===== src/rtl/twiddle_mult.sv =====
// -----------------------------------------------------------------------------
// twiddle_mult
//
// Three-stage pipelined complex multiplier placed between the BF2II output of
// one R2^2SDF FFT stage and the BF2I input of the next. Each accepted sample is
// multiplied by the twiddle factor that the CORDIC generator has already
// aligned to it. The twiddle is in Q1.15, so +1.0 is 32768. The result is
// rounded half-up and saturated to data_bw+1 bits.
//
// Samples that arrive while the twiddle stream is not ready are discarded and
// counted in a saturating drop counter. There is no backpressure, so the
// downstream stage must take every dout_valid cycle.
//
// Ports
//   sys_clk             clock, all state on the rising edge
//   sys_nrst            asynchronous active-low reset
//   sys_en              global clock enable; low freezes every register
//   din_r, din_i        signed input sample (data_bw)
//   din_valid           input sample present this cycle
//   tw_fac_r, tw_fac_i  signed Q1.15 twiddle (tw_bw), aligned to din
//   tw_rdy              twiddle stream valid (generator cordic_rdy)
//   dout_r, dout_i      signed rounded/saturated product (data_bw+1)
//   dout_valid          product valid
//   drop_cnt            saturating count of rejected samples (cnt_bw)
//   busy                any pipeline stage holds a valid sample
//
// Pipeline
//   stage 1 : register operands on accept           (v1)
//   stage 2 : four partial products                 (v2)
//   stage 3 : add/sub, round, saturate -> dout      (dout_valid)
// -----------------------------------------------------------------------------
module twiddle_mult #(
  parameter int data_bw = 16,
  parameter int tw_bw   = 17,
  parameter int cnt_bw  = 16
) (
  input  logic                      sys_clk,
  input  logic                      sys_nrst,
  input  logic                      sys_en,
  input  logic signed [data_bw-1:0] din_r,
  input  logic signed [data_bw-1:0] din_i,
  input  logic                      din_valid,
  input  logic signed [tw_bw-1:0]   tw_fac_r,
  input  logic signed [tw_bw-1:0]   tw_fac_i,
  input  logic                      tw_rdy,
  output logic signed [data_bw:0]   dout_r,
  output logic signed [data_bw:0]   dout_i,
  output logic                      dout_valid,
  output logic [cnt_bw-1:0]         drop_cnt,
  output logic                      busy
);

  // ---------------------------------------------------------------------------
  // Widths and constants
  // ---------------------------------------------------------------------------
  localparam int PROD_BW = data_bw + tw_bw;  // one partial product
  localparam int SUM_BW  = PROD_BW + 1;      // sum/difference of two products
  localparam int OUT_BW  = data_bw + 1;      // output component
  localparam int FRAC_BW = 15;               // Q1.15 twiddle fraction bits

  // Adding one half LSB before the arithmetic shift makes the rounding
  // half-up, so -1.5 becomes -1 and +1.5 becomes +2.
  localparam logic signed [SUM_BW-1:0] RND_HALF = SUM_BW'(2 ** (FRAC_BW - 1));
  localparam logic signed [SUM_BW-1:0] OUT_MAX  = SUM_BW'((2 ** data_bw) - 1);
  localparam logic signed [SUM_BW-1:0] OUT_MIN  = -(SUM_BW'(2 ** data_bw));

  localparam logic [cnt_bw-1:0] CNT_ONE = cnt_bw'(1);
  localparam logic [cnt_bw-1:0] CNT_MAX = '1;

  // Clip a rounded, shifted value into the output range.
  function automatic logic signed [OUT_BW-1:0] sat_out(
    input logic signed [SUM_BW-1:0] x
  );
    if (x > OUT_MAX) begin
      return OUT_MAX[OUT_BW-1:0];
    end else if (x < OUT_MIN) begin
      return OUT_MIN[OUT_BW-1:0];
    end else begin
      return x[OUT_BW-1:0];
    end
  endfunction

  // ---------------------------------------------------------------------------
  // Handshake decode
  // ---------------------------------------------------------------------------
  logic accept;
  logic drop;

  // tw_rdy is sampled on the same edge as din_valid, so the cycle in which
  // tw_rdy rises already accepts its sample.
  assign accept = sys_en & din_valid &  tw_rdy;
  assign drop   = sys_en & din_valid & ~tw_rdy;

  // ---------------------------------------------------------------------------
  // State
  // ---------------------------------------------------------------------------
  // Stage 1: operands
  logic signed [data_bw-1:0] ar_q, ar_d;
  logic signed [data_bw-1:0] ai_q, ai_d;
  logic signed [tw_bw-1:0]   wr_q, wr_d;
  logic signed [tw_bw-1:0]   wi_q, wi_d;
  logic                      v1_q, v1_d;

  // Stage 2: partial products
  logic signed [PROD_BW-1:0] p_rr_q, p_rr_d;  // ar*wr
  logic signed [PROD_BW-1:0] p_ii_q, p_ii_d;  // ai*wi
  logic signed [PROD_BW-1:0] p_ri_q, p_ri_d;  // ar*wi
  logic signed [PROD_BW-1:0] p_ir_q, p_ir_d;  // ai*wr
  logic                      v2_q, v2_d;

  // Stage 3: result
  logic signed [OUT_BW-1:0]  dout_r_q, dout_r_d;
  logic signed [OUT_BW-1:0]  dout_i_q, dout_i_d;
  logic                      dout_valid_q, dout_valid_d;

  // Drop counter
  logic [cnt_bw-1:0]         drop_cnt_q, drop_cnt_d;

  // Stage 3 arithmetic intermediates
  logic signed [SUM_BW-1:0]  re_sum, im_sum;
  logic signed [SUM_BW-1:0]  re_rnd, im_rnd;

  // ---------------------------------------------------------------------------
  // Next-state logic
  // ---------------------------------------------------------------------------
  always_comb begin
    // NOTE: every signal driven here gets a default first. A path that skips
    // an assignment would otherwise infer a latch.
    ar_d         = ar_q;
    ai_d         = ai_q;
    wr_d         = wr_q;
    wi_d         = wi_q;
    v1_d         = v1_q;
    p_rr_d       = p_rr_q;
    p_ii_d       = p_ii_q;
    p_ri_d       = p_ri_q;
    p_ir_d       = p_ir_q;
    v2_d         = v2_q;
    dout_r_d     = dout_r_q;
    dout_i_d     = dout_i_q;
    dout_valid_d = dout_valid_q;
    drop_cnt_d   = drop_cnt_q;

    re_sum = SUM_BW'(p_rr_q) - SUM_BW'(p_ii_q);
    im_sum = SUM_BW'(p_ri_q) + SUM_BW'(p_ir_q);
    re_rnd = (re_sum + RND_HALF) >>> FRAC_BW;
    im_rnd = (im_sum + RND_HALF) >>> FRAC_BW;

    if (sys_en) begin
      // Stage 1: operands load only on accept and otherwise hold, so an idle
      // input does not toggle the multipliers.
      v1_d = accept;
      if (accept) begin
        ar_d = din_r;
        ai_d = din_i;
        wr_d = tw_fac_r;
        wi_d = tw_fac_i;
      end

      // Stage 2: the operands are sign-extended to the full product width
      // before multiplying.
      v2_d = v1_q;
      if (v1_q) begin
        p_rr_d = PROD_BW'(ar_q) * PROD_BW'(wr_q);
        p_ii_d = PROD_BW'(ai_q) * PROD_BW'(wi_q);
        p_ri_d = PROD_BW'(ar_q) * PROD_BW'(wi_q);
        p_ir_d = PROD_BW'(ai_q) * PROD_BW'(wr_q);
      end

      // Stage 3: dout changes only with a valid result and holds otherwise.
      dout_valid_d = v2_q;
      if (v2_q) begin
        dout_r_d = sat_out(re_rnd);
        dout_i_d = sat_out(im_rnd);
      end

      // The drop counter sticks at full scale rather than wrapping.
      if (drop && (drop_cnt_q != CNT_MAX)) begin
        drop_cnt_d = drop_cnt_q + CNT_ONE;
      end
    end
  end

  // ---------------------------------------------------------------------------
  // Registers
  // ---------------------------------------------------------------------------
  // NOTE: the datapath registers are reset along with the valids. dout is
  // visible while dout_valid is low, so it must read 0 out of reset.
  always_ff @(posedge sys_clk or negedge sys_nrst) begin
    if (!sys_nrst) begin
      ar_q         <= '0;
      ai_q         <= '0;
      wr_q         <= '0;
      wi_q         <= '0;
      v1_q         <= 1'b0;
      p_rr_q       <= '0;
      p_ii_q       <= '0;
      p_ri_q       <= '0;
      p_ir_q       <= '0;
      v2_q         <= 1'b0;
      dout_r_q     <= '0;
      dout_i_q     <= '0;
      dout_valid_q <= 1'b0;
      drop_cnt_q   <= '0;
    end else begin
      // NOTE: non-blocking assignments, so every stage samples the values its
      // neighbours held before this edge.
      ar_q         <= ar_d;
      ai_q         <= ai_d;
      wr_q         <= wr_d;
      wi_q         <= wi_d;
      v1_q         <= v1_d;
      p_rr_q       <= p_rr_d;
      p_ii_q       <= p_ii_d;
      p_ri_q       <= p_ri_d;
      p_ir_q       <= p_ir_d;
      v2_q         <= v2_d;
      dout_r_q     <= dout_r_d;
      dout_i_q     <= dout_i_d;
      dout_valid_q <= dout_valid_d;
      drop_cnt_q   <= drop_cnt_d;
    end
  end

  // ---------------------------------------------------------------------------
  // Outputs
  // ---------------------------------------------------------------------------
  assign dout_r     = dout_r_q;
  assign dout_i     = dout_i_q;
  assign dout_valid = dout_valid_q;
  assign drop_cnt   = drop_cnt_q;
  assign busy       = v1_q | v2_q | dout_valid_q;

endmodule


===== config.mk =====
export PLATFORM = ihp-sg13g2
export DESIGN_NAME = twiddle_mult
export DESIGN_NICKNAME = d
export VERILOG_FILES = /design/src/rtl/twiddle_mult.sv
export SDC_FILE = /design/constraint.sdc
export NUM_CORES = 2
export LEC_CHECK = 0
export BUFFER_PORTS_ARGS = -buffer_cell sg13g2_buf_2
export CORE_AREA = 18 18 505 459
export DETAILED_ROUTE_END_ITERATION = 8
export DIE_AREA = 0 0 523 477
export GPL_TIMING_DRIVEN = 0
export PLACE_DENSITY = 0.82
export SETUP_SLACK_MARGIN = 0.1
export SYNTH_ARGS = -nofsm -noshare
export SYNTH_HDL_FRONTEND = slang
export SYNTH_SLANG_ARGS = --single-unit

===== constraint.sdc =====
create_clock -name sys_clk -period 5.7 [get_ports sys_clk]
set_input_delay 0.855 -clock sys_clk [delete_from_list [all_inputs] [get_ports sys_clk]]
set_output_delay 0.855 -clock sys_clk [all_outputs]
set_load 0.005 [all_outputs]

* Word level (Yosys, flattened, before mapping)
Index checks and enable logic that the tools add are counted.
** Operators by class
- $add $sub $neg :: 5
- $mul :: 4
- Magnitude comparators :: 4
- Equality and inequality tests :: 1
- Multiplexer cells :: 4
- Bitwise operators :: 6
- Reductions and logical operators :: 5
** Operators by type and width (number)
- $mul 16x17->33 :: 4
- $add 34x16->34 const B :: 2
- $mux 17 :: 4
- $gt 19x17->1 const B :: 2
- $lt 19x17->1 const B :: 2
- $add 33x33->34 :: 1
- $sub 33x33->34 :: 1
- $add 16x1->16 const B :: 1
- $ne 16x16->1 const B :: 1
- $reduce_and 2->1 :: 4
- $and 1x1->1 :: 3
- $or 1x1->1 :: 2
- $logic_and 1x1->1 :: 1
- $not 1->1 :: 1
** Word-level totals
- Register bits :: 251
- Input bits :: 71
- Output and inout port bits :: 52
- Word-level logic and storage cells :: 43

* Logic depth before layout (Yosys ltp)
- Word-level depth :: 5
- Gate-level depth with buffers :: 42
- Mapped depth without buffers :: 30

* Worst setup path after synthesis
No wires, ideal clock.
- Path type :: register to register
- From :: register ar_q[2]
- To :: register p_rr_q[32]
- Library setup time :: 0.128 ns
- Arrival time :: 4.092 ns
- Data required time :: 5.572 ns
- Slack :: 1.480 ns
- Cell stages (with the launch flop) :: 40
- Path buffers :: 9
- Clock period less this slack :: 4.220 ns
- Cells stage by stage :: dfrbpq_1 -> buf_8 -> buf_8 -> nand2_1 -> xnor2_1 -> xnor2_1 -> nor2_1 -> xnor2_1 -> buf_4 -> xnor2_1 -> a21o_1 -> a21o_1 -> a22oi_1 -> nand3_1 -> buf_1 -> a221oi_1 -> buf_2 -> a21o_1 -> [... 4 more ...] -> buf_2 -> o21ai_1 -> a21o_1 -> a21oi_2 -> o21ai_1 -> a21oi_1 -> o21ai_1 -> a22oi_1 -> buf_2 -> o21ai_1 -> buf_2 -> a21o_1 -> a221oi_1 -> buf_2 -> o21ai_1 -> a21oi_1 -> xnor2_1 -> o21ai_1
** On the way
- Cells in the longest elaborated chain, start to end :: 1
** Ends and longest elaborated chain
- start, declared :: RTL line 98 : logic signed [data_bw-1:0] ar_q, ar_d;
- start signal, assigned :: RTL line 208 : ar_q <= ar_d;
- $mul 16x17->33 :: RTL line 164 : p_rr_d = PROD_BW'(ar_q) * PROD_BW'(wr_q);
- end signal, assigned :: RTL line 213 : p_rr_q <= p_rr_d;
- end, declared :: RTL line 105 : logic signed [PROD_BW-1:0] p_rr_q, p_rr_d;
No other way between the ends.
A chain may end at the register's enable or synchronous reset.

* Worst setup path after layout
- From :: register ar_q[1]
- To :: register p_ri_q[9]
** On the way
- Cells in the longest elaborated chain, start to end :: 1
** Ends and longest elaborated chain
- $mul 16x17->33 :: RTL line 166 : p_ri_d = PROD_BW'(ar_q) * PROD_BW'(wi_q);
- end signal, assigned :: RTL line 215 : p_ri_q <= p_ri_d;
- end, declared :: RTL line 107 : logic signed [PROD_BW-1:0] p_ri_q, p_ri_d;
No other way between the ends.

==> results by group <==
Worst setup path
  – Crit path buf inv count: 48
  – R2R depth: 61
  – WP depth: 61
  – Critical path class: flip-flop to flip-flop
  – Kind of end point of the critical path: flip-flop
  – Worst Path Required: 5.86 ns
  – Most used cell, CP: buf_1
  – CP Max Fanout: 8
  – Slowest-stage cell, CP: xnor2_1
  – CP startpoint kind: flip-flop
  – Crit path DAT: 6.24 ns
  – Crit-path leading delay family: buffers and inverters
  – CP peak stage delay: 0.33 ns

GRT
  – First-pass GRT wire length: 610,000 um
  – Most Crowded Layer GR: Metal2
  – Pin count of the biggest net entering global routing: 9
  – Gr ovfl total: 0
  – Overall routing resource usage: 0.216
  – Vias in the first global route: 77,300
  – GRT Metal3 Usage: 0.343
  – GR Layer Usage Metal2: 0.427
  – Antenna violations before repair: 0
  – Metal4 Use GR: 0.0766

Flow run
  – Max_cap viols: 0

Timing
  – Tmin final: 6.09 ns
  – Hold Vio Cnt, Final: 0
  – Clock Skew: 0.0231 ns
  – Hold slack: 0.279 ns
  – Max Slew Vio Count: 0
  – Setup-failing EPs final: 2
  – RSZ-0062 raised after global routing: true
  – Post-route setup slack: -0.385 ns
  – Pins over their fanout limit: 0
  – Max_slew headroom: 0.685
  – Slew @ Worst Pin: 0.791 ns
  – Final Cycle Share: 1.07
  – Highest Clock Rate: 164 MHz

Final layout
  – Layout cell share with drive strength beyond 1: 0.105
  – Synth-to-layout area growth: 12.3%
  – Final Net Count: 12,900
  – Filler cells: 11,100

Placement
  – Final GP Congestion: 0.636
  – I/O Buffers: 121
  – Pre-CTS WS: -2.42 ns
  – DPL Wire Length: 368,000 um

Synthesis
  – Synth cell types: 38
  – Warnings from Yosys: 1
  – Syn Std Cell Area: 127,000 um2
  – Synth Net Count: 11,700
  – Seq/Total Area, Yosys: 0.0967
  – Synthesized area per cell: 11.0 um2
  – Post-synthesis cell count: 11,600
  – Prevailing post-synth register cell: dfrbpq_1
  – Register bit total from synthesis: 251

Route
  – Metal2 Routed Length: 158,000 um
  – Drt wl/cell: 35.1 um
  – DR vias/cell: 6.97
  – Post-route ant nets: 0
  – DR WL Metal3: 184,000 um
  – WL Metal4: 85,100 um
  – Starting DRT DRC Count: 10,900
  – First-pass DRT Iterations: 8
  – DRC Markers: 0
  – Number of vias in the routed layout: 89,600
  – WL final: 451,000 um

Outcome
  – Outcome: finished with violations
  – Failing checks: setup timing

Clock network
  – Clk sink count: 251
  – Latest clock arrival within the worst-skew pair: 0.31 ns
  – Root buf cell: buf_16
  – Hold buffer count at CTS: 0
  – Max Buffers Root-to-Sink: 3
  – CTS buffer count: 41
  – Worst-path clk slew: 0.02 ns
  – H-tree lvl count: 3
  – CTS tree: built

Floorplan
  – Area of the core: 213,000 um2
  – Num ports: 123
  – Chip height: 477 um
  – Row cnt: 116
  – Initial Utilization: 0.596
  – Well Taps: 0
  – Die area: 249,000 um2
  – Die width: 523 um

Hold path
  – Hold path cells: 2
  – Hold Crit Class: flip-flop to flip-flop
[flip-flops by register name, indices dropped and copies added, names as in the netlist]
signal / count
p_rr_q: 33
wr_q: 17
ar_q: 16
v2_q: 1
dout_i: 17
p_ir_q: 33
dout_valid: 1
ai_q: 16
wi_q: 17
p_ri_q: 33
dout_r: 17
drop_cnt: 16
v1_q: 1
p_ii_q: 33
[through the flow]
stage | TNS (ns) | utilization | cells | cell area (um2)
after floorplan | 0 | - | 11600 | 127000
after global placement | -0.218 | 0.601 | 11700 | 128000
after detailed placement | -69.42 | 0.619 | 12300 | 132000
after CTS | 0 | 0.641 | 12500 | 137000
after global routing | -1.16 | 0.669 | 12900 | 143000
final | -0.497 | 0.669 | 12900 | 143000
[routing by layer]
layer | vias to the layer above | part of all wire
Metal1 | 40200 | -
Metal2 | 39200 | 0.35
Metal3 | 8713 | 0.41
Metal4 | 1459 | 0.19
Metal5 | - | 0.054
[cells in the mapped netlist (181+ instances only)]
master	number	area share
nor2b_1	181	0.013
xnor2_1	1846	0.21
nor2_1	832	0.047
o21ai_1	1295	0.092
a21o_1	236	0.024
or2_1	246	0.018
and2_1	311	0.022
buf_1	916	0.052
xor2_1	514	0.059
dfrbpq_1	251	0.097
inv_1	326	0.014
nand3_1	224	0.016
a21oi_1	701	0.050
nand2b_1	248	0.018
nand2_1	2050	0.12
buf_2	193	0.014
a22oi_1	249	0.021
[final timing paths]
check | slack, ns | start | endpoint
worst max-delay path | -0.39 | ar_q[1]$_DFFE_PN0P_ | p_ri_q[9]$_DFFE_PN0P_
worst min-delay path | 0.28 | p_ii_q[0]$_DFFE_PN0P_ | p_ii_q[0]$_DFFE_PN0P_
worst max register to register | -0.39 | ar_q[1]$_DFFE_PN0P_ | p_ri_q[9]$_DFFE_PN0P_
worst min register to register | 0.28 | p_ii_q[0]$_DFFE_PN0P_ | p_ii_q[0]$_DFFE_PN0P_
max in group asynchronous | 3.15 | sys_nrst | ai_q[5]$_DFFE_PN0P_
min in group asynchronous | 1.24 | sys_nrst | wr_q[9]$_DFFE_PN0P_
[final cells by class]
class,instances,area [um2],share of cell area
antenna,2,10.9,0.0000762
sequential,251,12300,0.0863
inverter,327,1810,0.0127
buffer,1372,14600,0.102
timing repair buffer,1205,12200,0.0856
multi-input combinational,9656,100000,0.700
clock buffer,41,1860,0.0130
clock inverter,3,20.0,0.000140
[worst reg2reg max path: cells and delay by family (launching register included)]
family / cells / stage delay (ns)
buf+inv: 48 / 3.99
flops: 1 / 0.19
compound gates: 4 / 0.53
xor+xnor: 5 / 0.84
simple gates: 4 / 0.41
[repair_timing]
item | CTS | global route
hold endpoints to repair | 0 | 0
setup endpoints to repair | 69 | 28
setup buffers | 182 | 369
gates resized for setup | 423 | 613
pin swaps | 105 | 377
[kinds of logic after synthesis]
family                    share of synthesized area
and+or+nand+nor                               0.294
muxes                                        0.0153
DFF                                          0.0967
AOI/OAI and AO/OA                             0.202
xor gates and xnor gates                      0.269
buffers and inverters                         0.123
[layout by cell type, fill, tap and decap left out, drive strengths merged]
| cell | synthesis | layout |
|---|---|---|
| a21o | 238 | 238 |
| a21oi | 720 | 720 |
| a221oi | 106 | 106 |
| a22oi | 249 | 249 |
| and2 | 311 | 311 |
| and3 | 58 | 58 |
| and4 | 16 | 16 |
| antennanp | 0 | 2 |
| buf | 1371 | 2617 |
| dfrbpq | 251 | 251 |
| dlygate4sd2 | 1 | 1 |
| inv | 327 | 330 |
| mux2 | 107 | 107 |
| nand2 | 2064 | 2064 |
| nand2b | 248 | 248 |
| nand3 | 224 | 224 |
| nand3b | 34 | 34 |
| nand4 | 151 | 151 |
| nor2 | 834 | 834 |
| nor2b | 181 | 181 |
| nor3 | 119 | 119 |
| nor4 | 42 | 42 |
| o21ai | 1295 | 1295 |
| or2 | 246 | 246 |
| or3 | 47 | 47 |
| or4 | 6 | 6 |
| xnor2 | 1846 | 1846 |
| xor2 | 514 | 514 |
Power is not shown: default switching activity piles up to over one toggle a cycle in this logic, so the estimate is an artifact.
